[src/rtl/multicycle_alu_unit_if.sv]
`default_nettype none
// ============================================================================
//  Module      : multicycle_alu_unit_if
//  Description : Request/response bundle for the multi-cycle ALU. The master
//                side issues operations and consumes results; the slave side
//                is the ALU itself.
//  Revision    : 1.0 - initial release
// ============================================================================
interface multicycle_alu_unit_if #(
    parameter int XLEN = 32
);
    logic            flush;
    logic            in_valid;
    logic            in_ready;
    logic [31:0]     inst;
    logic [1:0]      alu_ctrl_op;
    logic [XLEN-1:0] op_a;
    logic [XLEN-1:0] op_b;
    logic            out_valid;
    logic            out_ready;
    logic [XLEN-1:0] result;
    logic            bcond;
    logic            busy;

    modport master (
        output flush, in_valid, inst, alu_ctrl_op, op_a, op_b, out_ready,
        input  in_ready, out_valid, result, bcond, busy
    );

    modport slave (
        input  flush, in_valid, inst, alu_ctrl_op, op_a, op_b, out_ready,
        output in_ready, out_valid, result, bcond, busy
    );
endinterface
`default_nettype wire

[src/rtl/multicycle_alu_unit.sv]
`default_nettype none
// ============================================================================
//  Module      : multicycle_alu_unit
//  Description : Decoding ALU with single-cycle integer ops plus iterative
//                unsigned multiply (shift-add) and divide (restoring), one
//                bit per cycle. Valid/ready handshake with flush support.
//  Revision    : 1.0 - initial release
// ============================================================================
module multicycle_alu_unit #(
    parameter int XLEN = 32,
    parameter int SHW  = $clog2(XLEN)
) (
    input  logic                 clk,
    input  logic                 reset,
    multicycle_alu_unit_if.slave bus
);

    // FSM encoding
    localparam logic [1:0] c_ST_IDLE = 2'd0;
    localparam logic [1:0] c_ST_MUL  = 2'd1;
    localparam logic [1:0] c_ST_DIV  = 2'd2;
    localparam logic [1:0] c_ST_DONE = 2'd3;

    // Internal operation codes
    localparam logic [3:0] c_OP_ADD   = 4'd0;
    localparam logic [3:0] c_OP_SUB   = 4'd1;
    localparam logic [3:0] c_OP_SLL   = 4'd2;
    localparam logic [3:0] c_OP_SRL   = 4'd3;
    localparam logic [3:0] c_OP_SRA   = 4'd4;
    localparam logic [3:0] c_OP_XOR   = 4'd5;
    localparam logic [3:0] c_OP_OR    = 4'd6;
    localparam logic [3:0] c_OP_AND   = 4'd7;
    localparam logic [3:0] c_OP_SLT   = 4'd8;
    localparam logic [3:0] c_OP_SLTU  = 4'd9;
    localparam logic [3:0] c_OP_MUL   = 4'd10;
    localparam logic [3:0] c_OP_MULHU = 4'd11;
    localparam logic [3:0] c_OP_DIVU  = 4'd12;
    localparam logic [3:0] c_OP_REMU  = 4'd13;

    // Instruction fields of interest (LOAD/STORE/JALR and unknown opcodes decode to ADD)
    localparam logic [6:0] c_OPC_R      = 7'b0110011;
    localparam logic [6:0] c_OPC_I      = 7'b0010011;
    localparam logic [6:0] c_OPC_BRANCH = 7'b1100011;
    localparam logic [6:0] c_F7_ALT     = 7'b0100000;
    localparam logic [6:0] c_F7_MULDIV  = 7'b0000001;

    localparam logic [SHW-1:0] c_LAST_ITER = SHW'(XLEN - 1);

    logic [1:0]      r_state;
    logic [3:0]      r_op;
    logic [SHW-1:0]  r_cnt;
    logic [XLEN-1:0] r_hi;
    logic [XLEN-1:0] r_lo;
    logic [XLEN-1:0] r_opnd;
    logic [XLEN-1:0] r_result;
    logic            r_out_valid;
    logic            r_bcond;
    logic            r_busy;

    logic [6:0]      w_opcode;
    logic [2:0]      w_funct3;
    logic [6:0]      w_funct7;
    logic            w_is_rtype;
    logic            w_is_branch;
    logic            w_is_arith;
    logic [XLEN-1:0] w_sum;
    logic [XLEN-1:0] w_diff;
    logic            w_eq;
    logic            w_lt;
    logic            w_ltu;
    logic [SHW-1:0]  w_shamt;
    logic [3:0]      w_op;
    logic            w_bcond;
    logic            w_multi;
    logic            w_is_mul;
    logic [XLEN-1:0] w_single;
    logic [XLEN:0]   w_mul_sum;
    logic [XLEN-1:0] w_mul_hi;
    logic [XLEN-1:0] w_mul_lo;
    logic [XLEN:0]   w_div_shift;
    logic [XLEN:0]   w_div_diff;
    logic            w_div_ge;
    logic [XLEN-1:0] w_div_hi;
    logic [XLEN-1:0] w_div_lo;
    logic            w_unused;

    assign w_opcode    = bus.inst[6:0];
    assign w_funct3    = bus.inst[14:12];
    assign w_funct7    = bus.inst[31:25];
    assign w_unused    = ^{bus.inst[24:15], bus.inst[11:7]};
    assign w_is_rtype  = (w_opcode == c_OPC_R);
    assign w_is_branch = (bus.alu_ctrl_op == 2'b01) ||
                         (bus.alu_ctrl_op == 2'b11 && w_opcode == c_OPC_BRANCH);
    assign w_is_arith  = (bus.alu_ctrl_op == 2'b10) ||
                         (bus.alu_ctrl_op == 2'b11 && (w_opcode == c_OPC_R || w_opcode == c_OPC_I));

    assign w_sum   = bus.op_a + bus.op_b;
    assign w_diff  = bus.op_a - bus.op_b;
    assign w_eq    = (w_diff == '0);
    assign w_lt    = ($signed(bus.op_a) < $signed(bus.op_b));
    assign w_ltu   = (bus.op_a < bus.op_b);
    assign w_shamt = bus.op_b[SHW-1:0];

    assign w_multi  = (w_op == c_OP_MUL) || (w_op == c_OP_MULHU) ||
                      (w_op == c_OP_DIVU) || (w_op == c_OP_REMU);
    assign w_is_mul = (w_op == c_OP_MUL) || (w_op == c_OP_MULHU);

    // Decode instruction + control op into an internal op and branch flag
    always_comb begin
        w_op    = c_OP_ADD;
        w_bcond = 1'b0;
        if (w_is_branch) begin
            case (w_funct3)
                3'b000:  begin w_op = c_OP_SUB;  w_bcond = w_eq;   end
                3'b001:  begin w_op = c_OP_SUB;  w_bcond = !w_eq;  end
                3'b100:  begin w_op = c_OP_SLT;  w_bcond = w_lt;   end
                3'b101:  begin w_op = c_OP_SLT;  w_bcond = !w_lt;  end
                3'b110:  begin w_op = c_OP_SLTU; w_bcond = w_ltu;  end
                3'b111:  begin w_op = c_OP_SLTU; w_bcond = !w_ltu; end
                default: ;
            endcase
        end else if (w_is_arith) begin
            if (w_is_rtype && w_funct7 == c_F7_MULDIV) begin
                case (w_funct3)
                    3'b000:  w_op = c_OP_MUL;
                    3'b011:  w_op = c_OP_MULHU;
                    3'b101:  w_op = c_OP_DIVU;
                    3'b111:  w_op = c_OP_REMU;
                    default: ;
                endcase
            end else begin
                case (w_funct3)
                    3'b000:  w_op = (w_is_rtype && w_funct7 == c_F7_ALT) ? c_OP_SUB : c_OP_ADD;
                    3'b001:  w_op = c_OP_SLL;
                    3'b010:  w_op = c_OP_SLT;
                    3'b011:  w_op = c_OP_SLTU;
                    3'b100:  w_op = c_OP_XOR;
                    3'b101:  w_op = (w_funct7 == c_F7_ALT) ? c_OP_SRA : c_OP_SRL;
                    3'b110:  w_op = c_OP_OR;
                    default: w_op = c_OP_AND;
                endcase
            end
        end
    end

    // Single-cycle result computed straight from the request operands
    always_comb begin
        case (w_op)
            c_OP_SUB:  w_single = w_diff;
            c_OP_SLL:  w_single = bus.op_a << w_shamt;
            c_OP_SRL:  w_single = bus.op_a >> w_shamt;
            c_OP_SRA:  w_single = $unsigned($signed(bus.op_a) >>> w_shamt);
            c_OP_XOR:  w_single = bus.op_a ^ bus.op_b;
            c_OP_OR:   w_single = bus.op_a | bus.op_b;
            c_OP_AND:  w_single = bus.op_a & bus.op_b;
            c_OP_SLT:  w_single = {{(XLEN-1){1'b0}}, w_lt};
            c_OP_SLTU: w_single = {{(XLEN-1){1'b0}}, w_ltu};
            default:   w_single = w_sum;
        endcase
    end

    // Shift-add step: {hi,lo} holds partial product and unconsumed multiplier bits
    assign w_mul_sum = {1'b0, r_hi} + (r_lo[0] ? {1'b0, r_opnd} : {(XLEN+1){1'b0}});
    assign w_mul_hi  = w_mul_sum[XLEN:1];
    assign w_mul_lo  = {w_mul_sum[0], r_lo[XLEN-1:1]};

    // Restoring step: hi is the remainder, lo shifts dividend out and quotient in.
    // A zero divisor always subtracts, giving all-ones quotient and remainder = dividend.
    assign w_div_shift = {r_hi, r_lo[XLEN-1]};
    assign w_div_diff  = w_div_shift - {1'b0, r_opnd};
    assign w_div_ge    = !w_div_diff[XLEN];
    assign w_div_hi    = w_div_ge ? w_div_diff[XLEN-1:0] : w_div_shift[XLEN-1:0];
    assign w_div_lo    = {r_lo[XLEN-2:0], w_div_ge};

    // Control FSM with datapath registers and registered outputs
    always_ff @(posedge clk) begin
        if (reset) begin
            r_state     <= c_ST_IDLE;
            r_out_valid <= 1'b0;
            r_result    <= '0;
            r_bcond     <= 1'b0;
            r_busy      <= 1'b0;
            r_cnt       <= '0;
        end else if (bus.flush) begin
            r_state     <= c_ST_IDLE;
            r_out_valid <= 1'b0;
            r_busy      <= 1'b0;
            r_cnt       <= '0;
        end else begin
            case (r_state)
                c_ST_IDLE: begin
                    if (bus.in_valid) begin
                        r_op  <= w_op;
                        r_cnt <= '0;
                        if (w_multi) begin
                            r_state <= w_is_mul ? c_ST_MUL : c_ST_DIV;
                            r_busy  <= 1'b1;
                            r_bcond <= 1'b0;
                            r_hi    <= '0;
                            r_lo    <= w_is_mul ? bus.op_b : bus.op_a;
                            r_opnd  <= w_is_mul ? bus.op_a : bus.op_b;
                        end else begin
                            r_state     <= c_ST_DONE;
                            r_result    <= w_single;
                            r_bcond     <= w_bcond;
                            r_out_valid <= 1'b1;
                        end
                    end
                end
                c_ST_MUL: begin
                    r_hi  <= w_mul_hi;
                    r_lo  <= w_mul_lo;
                    r_cnt <= r_cnt + 1'b1;
                    if (r_cnt == c_LAST_ITER) begin
                        r_result    <= (r_op == c_OP_MULHU) ? w_mul_hi : w_mul_lo;
                        r_state     <= c_ST_DONE;
                        r_busy      <= 1'b0;
                        r_out_valid <= 1'b1;
                    end
                end
                c_ST_DIV: begin
                    r_hi  <= w_div_hi;
                    r_lo  <= w_div_lo;
                    r_cnt <= r_cnt + 1'b1;
                    if (r_cnt == c_LAST_ITER) begin
                        r_result    <= (r_op == c_OP_REMU) ? w_div_hi : w_div_lo;
                        r_state     <= c_ST_DONE;
                        r_busy      <= 1'b0;
                        r_out_valid <= 1'b1;
                    end
                end
                default: begin
                    if (bus.out_ready) begin
                        r_state     <= c_ST_IDLE;
                        r_out_valid <= 1'b0;
                    end
                end
            endcase
        end
    end

    assign bus.in_ready  = (r_state == c_ST_IDLE) && !reset;
    assign bus.out_valid = r_out_valid;
    assign bus.result    = r_result;
    assign bus.bcond     = r_bcond;
    assign bus.busy      = r_busy;

endmodule
`default_nettype wire

[src/flat_wrapper.sv]
// flat-port wrapper written by rule: the top's interface ports become plain ports
module multicycle_alu_unit_flat 
#(
    parameter int XLEN = 32,
    parameter int SHW  = $clog2(XLEN)
)
  (clk, reset, bus_flush, bus_in_valid, bus_inst, bus_alu_ctrl_op, bus_op_a, bus_op_b, bus_out_ready, bus_in_ready, bus_out_valid, bus_result, bus_bcond, bus_busy);
  multicycle_alu_unit_if #(.XLEN(XLEN)) bus_i ();
  input  logic clk;
  input  logic reset;
  input wire logic [$bits(bus_i.flush)-1:0] bus_flush;
  input wire logic [$bits(bus_i.in_valid)-1:0] bus_in_valid;
  input wire logic [$bits(bus_i.inst)-1:0] bus_inst;
  input wire logic [$bits(bus_i.alu_ctrl_op)-1:0] bus_alu_ctrl_op;
  input wire logic [$bits(bus_i.op_a)-1:0] bus_op_a;
  input wire logic [$bits(bus_i.op_b)-1:0] bus_op_b;
  input wire logic [$bits(bus_i.out_ready)-1:0] bus_out_ready;
  output wire logic [$bits(bus_i.in_ready)-1:0] bus_in_ready;
  output wire logic [$bits(bus_i.out_valid)-1:0] bus_out_valid;
  output wire logic [$bits(bus_i.result)-1:0] bus_result;
  output wire logic [$bits(bus_i.bcond)-1:0] bus_bcond;
  output wire logic [$bits(bus_i.busy)-1:0] bus_busy;
  assign bus_i.flush = bus_flush;
  assign bus_i.in_valid = bus_in_valid;
  assign bus_i.inst = bus_inst;
  assign bus_i.alu_ctrl_op = bus_alu_ctrl_op;
  assign bus_i.op_a = bus_op_a;
  assign bus_i.op_b = bus_op_b;
  assign bus_i.out_ready = bus_out_ready;
  assign bus_in_ready = bus_i.in_ready;
  assign bus_out_valid = bus_i.out_valid;
  assign bus_result = bus_i.result;
  assign bus_bcond = bus_i.bcond;
  assign bus_busy = bus_i.busy;
  multicycle_alu_unit #(.XLEN(XLEN), .SHW(SHW)) u_core (.clk(clk), .reset(reset), .bus(bus_i));
endmodule
[config.mk]
export PLATFORM = asap7
export DESIGN_NAME = multicycle_alu_unit_flat
export DESIGN_NICKNAME = d
export VERILOG_FILES = /design/src/rtl/multicycle_alu_unit_if.sv /design/src/rtl/multicycle_alu_unit.sv /design/src/flat_wrapper.sv
export SDC_FILE = /design/constraint.sdc
export NUM_CORES = 1
export LEC_CHECK = 0
export BUFFER_PORTS_ARGS = -buffer_cell BUFx4_ASAP7_75t_R
export CORE_AREA = 1.5 1.5 26.9 27.1
export CORNER = TC
export DETAILED_ROUTE_END_ITERATION = 7
export DIE_AREA = 0 0 28.4 28.6
export PLACE_DENSITY = 0.8
export SLEW_MARGIN = 15
export SYNTH_ARGS = -nofsm -noshare
export SYNTH_HDL_FRONTEND = slang
export SYNTH_SLANG_ARGS = --single-unit
[constraint.sdc]
# times in ps, capacitances in fF
create_clock -name clk -period 720 [get_ports clk]
set_input_delay 108 -clock clk [delete_from_list [all_inputs] [get_ports clk]]
set_output_delay 108 -clock clk [all_outputs]
set_load 1 [all_outputs]
==> impl_metrics.yaml, run 1 <==
routing:
  wire_per_inst_um: 3.00
  drc_errors: 0
  drtAntennaViolNets: 0
  drtIter0Drc: 1082
  first_pass_iters: 5
  vias: 32561
  viasPerCell: 9.31
  detail_route.wirelength_um: 10500
final_layout:
  regArea_um2: 41.4
  stdcell_area_um2: 381
  multi_input_area_um2: 295
  diodes: 0
  layout_commonest_cell: "AO21x1"
  final_layout_size_suffix_gt1_share_pct: 46.5
  final_cell_mix: "AO21x1, OA21x2, AND2x2"
  area_delta_synth_final_pct: 3.28
  fill_cells: 3512
  fin_nets: 3357
cts:
  cts_hold_buf: 0
  cts-htree-levels: 4
  clock_path_buffers: 2
  postCtsSetupBuffers: 0
  cts_resized: 0
  cts_root_buf: "BUFx8"
  cts_buffers: 17
  cts_sinks: 142
  cts_tree: "built"
  path_clk_slew_ps: 14
  clk_latency_ps: 84
global_route:
  grt_pass1_vias: 27583
  top_usage_layer: "M2"
  track_usage_pct: 14.8
  grt_pass1_wl_um: 15400
  grt_overflow: 0
  grtUsagem2_pct: 34.9
  grt_start_max_net_pins: 74
  grt_util_m4_pct: 3.90
  gr-usage-m3_pct: 29.4
timing:
  fin_skew_ps: 10.8
  setup_viol: 0
  whs_ps: 61.8
  post-route-period-util_pct: 85.8
  hold_viol_final: 0
  tightest_slew_ps: 240
  slew_headroom_pct: 25.1
  max_freq_mhz: 1620
  setup_tns_ps: 0
  grt_setup_unrepaired: "false"
  min_period_ps: 618
  slew_violations: 0
run:
  maxCapViolCount: 0
synthesis:
  synth_seq_area_share_pct: 11.2
  yosys_most_used_dff: "DFFHQNx1"
  yosysWarnings: 1
  netlist_area_um2: 369
  syn_area_per_cell_um2: 0.110
  synth.distinct_cells: 49
  syn-num-nets: 3458
  postSynth.asyncResetShare_pct: 0
  netlist_instances: 3351
  yosys_register_bits: 142
pwr:
  peakVddDrop_mv: 2.90
  p_per_area_mw_per_mm2: 5800
  p_total_uw: 2210
  p_leak_uw: 0.331
placement:
  gp_congestion: 0.655
  portBuffers: 123
  hpwl_um: 8170
  place_area_um2: 372
die:
  core_um2: 644
  start_util_pct: 57.3
  die_w_um: 28.4
  io_pins: 139
  rows: 94
  die_h_um: 28.6
  dieArea_um2: 812
critical_path:
  start_kind: "flip-flop"
  path_max_fanout: 34
  cp.arrival_ps: 691
  critPathKind: "reg2reg"
  crit_required_ps: 793
  crit_path_end_kind: "flip-flop"
status:
  status: "complete, no violations"
worst_hold_path:
  hold_class: "reg2reg"
state kept, by name (all words and copies together) (netlist names):
signal                flops
u_core.r_cnt              5
u_core.r_lo              32
u_core.r_op               4
u_core.bus.result        32
u_core.r_hi              32
u_core.bus.busy           1
u_core.r_state            2
u_core.bus.bcond          1
u_core.r_opnd            32
u_core.bus.out_valid      1
path summary, 6_finish.rpt:
check,start,to,slack [ps],cells after the start
setup / recovery,u_core.r_opnd[0]$_DFFE_PP_,u_core.bus.result[10]$_SDFFE_PP0P_,102,14
hold / removal,u_core.bus.result[5]$_SDFFE_PP0P_,u_core.bus.result[5]$_SDFFE_PP0P_,62,1
setup reg to reg,u_core.r_opnd[0]$_DFFE_PP_,u_core.bus.result[10]$_SDFFE_PP0P_,102,14
hold reg to reg,u_core.bus.result[5]$_SDFFE_PP0P_,u_core.bus.result[5]$_SDFFE_PP0P_,62,1
cells by family after synthesis:
group	Yosys count	synth area share [%]
XOR/XNOR	256	11.1
buffers and inverters	540	8.91
flip-flops	142	11.2
AO/OA/AOI/OAI	1262	39.2
AND/OR/NAND/NOR	1050	25.8
adder cells (fa/ha/maj)	101	3.67
per-layer routing:
layer	share of wire [%]	wire length (um)
M7	0	0
M6	0.22	23
M5	3.9	409
M4	17	1760
M3	47	4980
M2	32	3320
layout make-up:
cell class              instances  area share (%)
clock buffers                  24            2.03
repair buffers                183            4.84
flip-flops and latches        142            10.9
well taps                     236            1.81
inverters                     237            2.73
clock inverters                 8           0.387
multi-input cells            2669            77.3
through the flow:
step                      util [%]  setup slack (ps)  std cells
after floorplan                  -              18.5       3351
final                         59.1               102       3499
after global placement        57.7              57.4       3467
after detailed placement      57.7              55.9       3467
after global routing          59.1              91.3       3499
after CTS                     59.1               111       3499
worst max-delay path: stages, from the launching register on:
cell      delay, ps
DFFHQNx1         55
INVx1            24
AND2x2           30
FAx1             35
MAJx2            34
MAJx2            27
AO21x1           37
AO211x2          45
AOI221x1         29
OA211x2          50
XNOR2x2          83
AND2x2           38
XNOR2x2          38
OA211x2          32
OA211x2          33
power by group:
group / leakage (uW) / internal [uW] / switching (uW)
registers: 0.0320 / 335 / 101
logic: 0.286 / 730 / 682
clock network: 0.0133 / 238 / 123
synthesized netlist by cell type (all sizes together), types with 95 or more instances:
cell type | instances | area share [%]
DFFHQN | 142 | 11
OA21 | 303 | 8.4
AND2 | 259 | 6.1
OR3 | 154 | 3.7
AO221 | 95 | 3.8
MAJ | 97 | 3.5
BUF | 303 | 6.1
AO21 | 366 | 8.7
OA211 | 206 | 6.5
NOR2 | 134 | 3.2
XNOR2 | 215 | 9.4
INV | 237 | 2.8
NAND2 | 219 | 5.2
No activity file was read; power rests on OpenSTA's default activity.
==> run 2, diff against run 1 <==
--- a/config.mk
+++ b/config.mk
@@ -5,11 +5,14 @@
 export SDC_FILE = /design/constraint.sdc
 export NUM_CORES = 1
 export LEC_CHECK = 0
+export ABC_AREA = 1
 export BUFFER_PORTS_ARGS = -buffer_cell BUFx4_ASAP7_75t_R
-export CORE_AREA = 1.5 1.5 26.9 27.1
+export CAP_MARGIN = 20
+export CORE_AREA = 1.5 1.5 27.2 27.4
 export CORNER = TC
 export DETAILED_ROUTE_END_ITERATION = 7
-export DIE_AREA = 0 0 28.4 28.6
+export DIE_AREA = 0 0 28.7 28.9
+export GPL_ROUTABILITY_DRIVEN = 0
 export PLACE_DENSITY = 0.8
 export SLEW_MARGIN = 15
 export SYNTH_ARGS = -nofsm -noshare
==> run 2 against run 1 <==
  * Sequential share of layout area shrank 0.30 points
  * Routed wire length fell by 0.17%
  * Non-clock buffer count is 14 lower
  * Combinational power is 16% higher
  * Critical path depth did not move
  * Cell area up 2.8%
  * Register-to-register slack improved by 19 ps
  * Critical path type unchanged
  * Highest routed layer unchanged
==> impl_metrics.yaml, run 2 <==
status:
  status: "complete, no violations"
synthesis:
  synth_comb_area_leader: "compound AO/OA/AOI/OAI gates"
  yosys_most_used_dff: "DFFHQNx1"
  synth.distinct_cells: 41
  yosys.cell_count.top_type: "AO21x1"
  yosys.area_share.simple_pct: 29.6
  syn-num-nets: 3798
  syn_area_per_cell_um2: 0.102
  yosys.area.top_type: "AO21x1"
  yosysWarnings: 1
  synth_seq_area_share_pct: 11.0
  yosys.area_share.adder_pct: 0.355
  synth-compound-area-share_pct: 41.4
  netlist_area_um2: 378
  yosys_register_bits: 142
  synthTopCellsByArea: "AO21x1, DFFHQNx1, AOI21x1"
  synth_xor_area_share_pct: 7.35
  postSynth.asyncResetShare_pct: 0
  synth_top_area_share_pct: 12.4
  synth_common_cells: "AO21x1, INVx1, AND2x2"
  netlist_instances: 3691
critical_path:
  crit_chain: "INVx1 -> NOR2x1 -> NOR2x1 -> INVx1 -> NAND2x1 -> AND2x2 -> INVx1 -> NOR2x1 -> AND2x2 -> INVx2 -> BUFx3 -> AO21x1 -> AOI21x1 -> AOI21x1"
  cp.arrival_ps: 671
  critPathKind: "reg2reg"
  path_delay_family: "simple AND/OR/NAND/NOR gates"
  cp_slowest_cell: "DFFHQNx1"
  start_kind: "flip-flop"
  crit_path_end_kind: "flip-flop"
  max_stage_delay_ps: 75
  crit_required_ps: 793
  path_buf_inv: 5
  path_max_fanout: 22
global_route:
  grtUsagem2_pct: 33.6
  track_usage_pct: 14.8
  grt_start_max_net_pins: 86
  gr-usage-m3_pct: 29.8
  grt_pass1_wl_um: 15600
  grt_util_m4_pct: 3.60
  grt_pass1_vias: 28342
  top_usage_layer: "M2"
  grt_overflow: 0
cts:
  postCtsSetupBuffers: 0
  path_clk_slew_ps: 13
  clock_path_buffers: 2
  cts_hold_buf: 0
  cts_resized: 0
  clk_latency_ps: 82
  cts_root_buf: "BUFx8"
  cts_sinks: 142
  cts_buffers: 17
  cts-htree-levels: 4
  cts_tree: "built"
final_layout:
  final_layout_size_suffix_gt1_share_pct: 27.3
  fin_nets: 3751
  layout_commonest_cell: "AO21x1"
  fill_cells: 3751
  diodes: 0
  final_cell_mix: "AO21x1, INVx1, AND2x2"
  area_delta_synth_final_pct: 3.64
  stdcell_area_um2: 392
die:
  core_um2: 658
  die_w_um: 28.7
  die_h_um: 28.9
  rows: 95
  io_pins: 139
  start_util_pct: 57.4
  dieArea_um2: 829
timing:
  slew_headroom_pct: 28.0
  post-route-period-util_pct: 83.2
  max_freq_mhz: 1670
  grt_setup_unrepaired: "false"
  setup_viol: 0
  tightest_slew_ps: 230
  hold_viol_final: 0
  setup_tns_ps: 0
  fin_skew_ps: 7.63
  slew_violations: 0
  min_period_ps: 599
routing:
  drtIter0Drc: 644
  detail_route.wirelength_um: 10500
  wire_per_inst_um: 2.69
  viasPerCell: 8.29
  drtAntennaViolNets: 0
  drc_errors: 0
  first_pass_iters: 4
  vias: 32272
run:
  maxCapViolCount: 0
placement:
  portBuffers: 123
  place_area_um2: 384
  hpwl_um: 8570
pwr:
  p_per_area_mw_per_mm2: 6120
  peakVddDrop_mv: 3.27
  p_leak_uw: 0.329
worst_hold_path:
  hold_class: "reg2reg"
-- run 2: through the flow --
step	hold slack, ps	setup WS [ps]	instances	power [uW]	util (%)
floorplan	51.8	234	3691	1880	-
global placement	52.8	90.5	3863	2060	58.4
detailed placement	53.1	87.6	3863	2070	58.4
CTS	53.5	132	3895	2380	59.5
global route	54.0	109	3895	2470	59.5
finish	53.6	121	3895	2400	59.5
-- run 2: final timing paths --
check                                                         end  depth (start not counted)                           start  slack (ps)
worst max register to register  u_core.bus.result[6]$_SDFFE_PP0P_                         14  u_core.r_state[1]$_SDFFE_PP0P_         121
worst max-delay path            u_core.bus.result[6]$_SDFFE_PP0P_                         14  u_core.r_state[1]$_SDFFE_PP0P_         121
worst min register to register          u_core.r_lo[30]$_DFFE_PP_                          1       u_core.r_lo[30]$_DFFE_PP_          54
worst min-delay path                    u_core.r_lo[30]$_DFFE_PP_                          1       u_core.r_lo[30]$_DFFE_PP_          54
-- run 2: logic make-up after synthesis --
family | after synthesis
AND/OR/NAND/NOR | 1219
flip-flops | 142
XOR/XNOR | 173
adder cells (fa/ha/maj) | 8
AO/OA/AOI/OAI | 1434
buffers and inverters | 715
-- run 2: cell type report --
type,count,area [um^2],share of cell area [%]
clock buffer,19,5.86,1.50
clock inverter,13,1.49,0.380
inverter,480,21.3,5.45
multi-input combinational,2834,297,75.9
sequential,142,41.4,10.6
tap,238,6.94,1.77
timing repair buffer,169,17.3,4.41
-- run 2: power by group --
| group | leakage (uW) | switching (uW) | total [uW] | internal, uW |
|---|---|---|---|---|
| Clock | 0.0108 | 123 | 306 | 184 |
| Combinational | 0.286 | 914 | 1640 | 726 |
| Sequential | 0.0321 | 93.7 | 450 | 356 |
| Total | 0.329 | 1130 | 2400 | 1270 |
-- run 2: worst reg2reg max path, delay by kind of cell, from the launching register on --
kind / cells / stage delay (ps)
and+or+nand+nor: 6 / 233
AOI/OAI and AO/OA: 3 / 67
DFF: 1 / 75
buffers and inverters: 5 / 217
-- run 2: routing by layer --
| layer | routed length (um) | vias to the layer above | part of all wire (%) |
|---|---|---|---|
| M3 | 4980 | 2609 | 48 |
| M2 | 3320 | 17236 | 32 |
| M5 | 561 | 2 | 5.4 |
| M1 | - | 12147 | - |
| M4 | 1610 | 278 | 15 |
| M7 | 0 | - | 0 |
| M6 | 2 | 0 | 0.019 |
==> run 3, diff against run 2 <==
==> constraint.sdc (replaced) <==
# times in ps, capacitances in fF
create_clock -name clk -period 540 [get_ports clk]
set_input_delay 81 -clock clk [delete_from_list [all_inputs] [get_ports clk]]
set_output_delay 81 -clock clk [all_outputs]
set_load 1 [all_outputs]
==> run 3 against run 2 <==
  * Die area is the same
  * Routed wire length grew 0.19%
  * Clock skew rose by 1.2 ps
  * Clock power up 34%
  * Sequential power up 29%
  * First-iteration DRC count fell by 9.2%
  * Utilization rose by 0.86 points
  * Final cell count is 1.3% higher
  * Fmax increased by 20%
  * Largest power group unchanged
==> impl_metrics.yaml, run 3 (same netlist as run 2, synthesis figures left out) <==
worst_hold_path:
  hold_class: "in2reg"
  min_delay_path_depth: 3
  min_from: "bus_op_b[7]"
  holdPathEnd: "u_core.r_lo[7]$_DFFE_PP_"
critical_path:
  crit_chain: "INVx1 -> NOR2x1 -> BUFx6f -> INVx1 -> BUFx3 -> AO21x1 -> OAI21x1 -> AOI21x1 -> AOI21x1"
  start_kind: "flip-flop"
  reg2reg_depth: 9
  path_buf_inv: 4
  crit_required_ps: 605
  r2r-start: "u_core.r_state[1]$_SDFFE_PP0P_"
  worstReg2RegEnd: "u_core.bus.result[30]$_SDFFE_PP0P_"
  critPathKind: "reg2reg"
  max_stage_delay_ps: 108
  regToRegSetupSlack_ps: 41
  path_delay_family: "buffers and inverters"
  cp.depth: 9
  cp_slowest_cell: "INVx1"
  cp.arrival_ps: 564
  crit_path_end_kind: "flip-flop"
  path_max_fanout: 66
timing:
  post-route-period-util_pct: 92.4
  min_period_ps: 499
  hold_viol_final: 0
  slew_violations: 0
  fin_skew_ps: 8.80
  setup_viol: 0
  setup_tns_ps: 0
  max_freq_mhz: 2010
  grt_setup_unrepaired: "false"
  whs_ps: 38.5
  slew_headroom_pct: 21.7
  setup_ws_ps: 41.3
  tightest_slew_ps: 251
die:
  die_h_um: 28.9
  start_util_pct: 57.4
  die_w_um: 28.7
  rows: 95
  core_um2: 658
  io_pins: 139
  dieArea_um2: 829
cts:
  cts_sinks: 142
  cts_resized: 0
  cts_tree: "built"
  cts-htree-levels: 4
  clk_latency_ps: 82
  clock_path_buffers: 2
  postCtsSetupBuffers: 0
  path_clk_slew_ps: 14
  cts_buffers: 17
  cts_hold_buf: 0
  cts_root_buf: "BUFx8"
final_layout:
  final_cell_mix: "AO21x1, INVx1, AND2x2"
  fill_cells: 3754
  fin_nets: 3800
  diodes: 0
  layout_commonest_cell: "AO21x1"
  area_delta_synth_final_pct: 5.15
  final_util_pct: 60.4
  final_layout_size_suffix_gt1_share_pct: 28.3
placement:
  pre_cts_ws_ps: 16.7
  hpwl_um: 8660
  portBuffers: 123
routing:
  detail_route.wirelength_um: 10500
  drtIter0Drc: 585
  viasPerCell: 8.27
  wire_per_inst_um: 2.66
  first_pass_iters: 4
  drc_errors: 0
  drtAntennaViolNets: 0
  vias: 32619
pwr:
  p_per_area_mw_per_mm2: 8130
  peakVddDrop_mv: 4.01
  p_leak_uw: 0.341
global_route:
  grt_overflow: 0
  grt_pass1_vias: 28366
  grt_pass1_wl_um: 15400
  track_usage_pct: 14.7
  grt_start_max_net_pins: 86
run:
  maxCapViolCount: 0
status:
  status: "complete, no violations"
-- run 3: cell count changes in the layout (fill, tap and decap cells not counted) --
cell | before | now
CKINVDCx6p67 | 1 | 0
BUFx4f | 1 | 2
INVx5 | 7 | 2
INVx6 | 2 | 0
BUFx3 | 35 | 60
BUFx2 | 0 | 2
INVx3 | 6 | 8
BUFx10 | 1 | 5
BUFx6f | 10 | 33
-- run 3: power breakdown --
| group | switching (uW) | internal (uW) | total (uW) |
|---|---|---|---|
| clock network | 146 | 266 | 411 |
| logic | 1240 | 994 | 2240 |
| registers | 106 | 475 | 581 |
| total | 1490 | 1730 | 3230 |
-- run 3: cell type report --
cell class / count / area [um^2] / area share (%)
repair buffers: 218 / 23.0 / 5.80
clock inverters: 7 / 0.539 / 0.136
inverters: 480 / 21.3 / 5.37
flip-flops and latches: 142 / 41.4 / 10.4
well taps: 238 / 6.94 / 1.75
multi-input cells: 2834 / 297 / 74.8
clock buffers: 25 / 6.74 / 1.70
-- run 3: through the flow --
stage	total power, uW	cell area (um^2)	cells
finish	3230	397	3944
global route	3330	397	3944
CTS	3200	397	3944
detailed placement	2790	390	3912
global placement	2770	390	3912
floorplan	2500	378	3691
-- run 3: how the worst max path moves through the flow --
stage                                              end                            from  slack [ps]
floorplan           u_core.bus.result[14]$_SDFFE_PP0P_                     bus_inst[1]          81
global placement         u_core.bus.bcond$_SDFFE_PP0P_                     bus_op_a[0]          18
detailed placement       u_core.bus.bcond$_SDFFE_PP0P_                     bus_op_a[0]          17
CTS                       u_core.r_hi[0]$_SDFFCE_PN0P_       u_core.r_lo[31]$_DFFE_PP_          53
global route              u_core.r_hi[0]$_SDFFCE_PN0P_       u_core.r_lo[31]$_DFFE_PP_          27
finish              u_core.bus.result[30]$_SDFFE_PP0P_  u_core.r_state[1]$_SDFFE_PP0P_          41
-- run 3: worst min-delay path, delay by kind of cell --
family	cells	cell delay [ps]
compound gates	2	24
buf+inv	1	26
-- run 3: per-layer routing --
metal,wire length (um),up-vias,part of all wire (%),global-route usage [%]
M1,-,12246,-,-
M2,3380,17601,32,33.5
M3,5040,2506,48,30.0
M4,1560,262,15,3.11
M5,506,2,4.8,4.54
M6,0,2,0,0
M7,7,-,0.067,0.0946
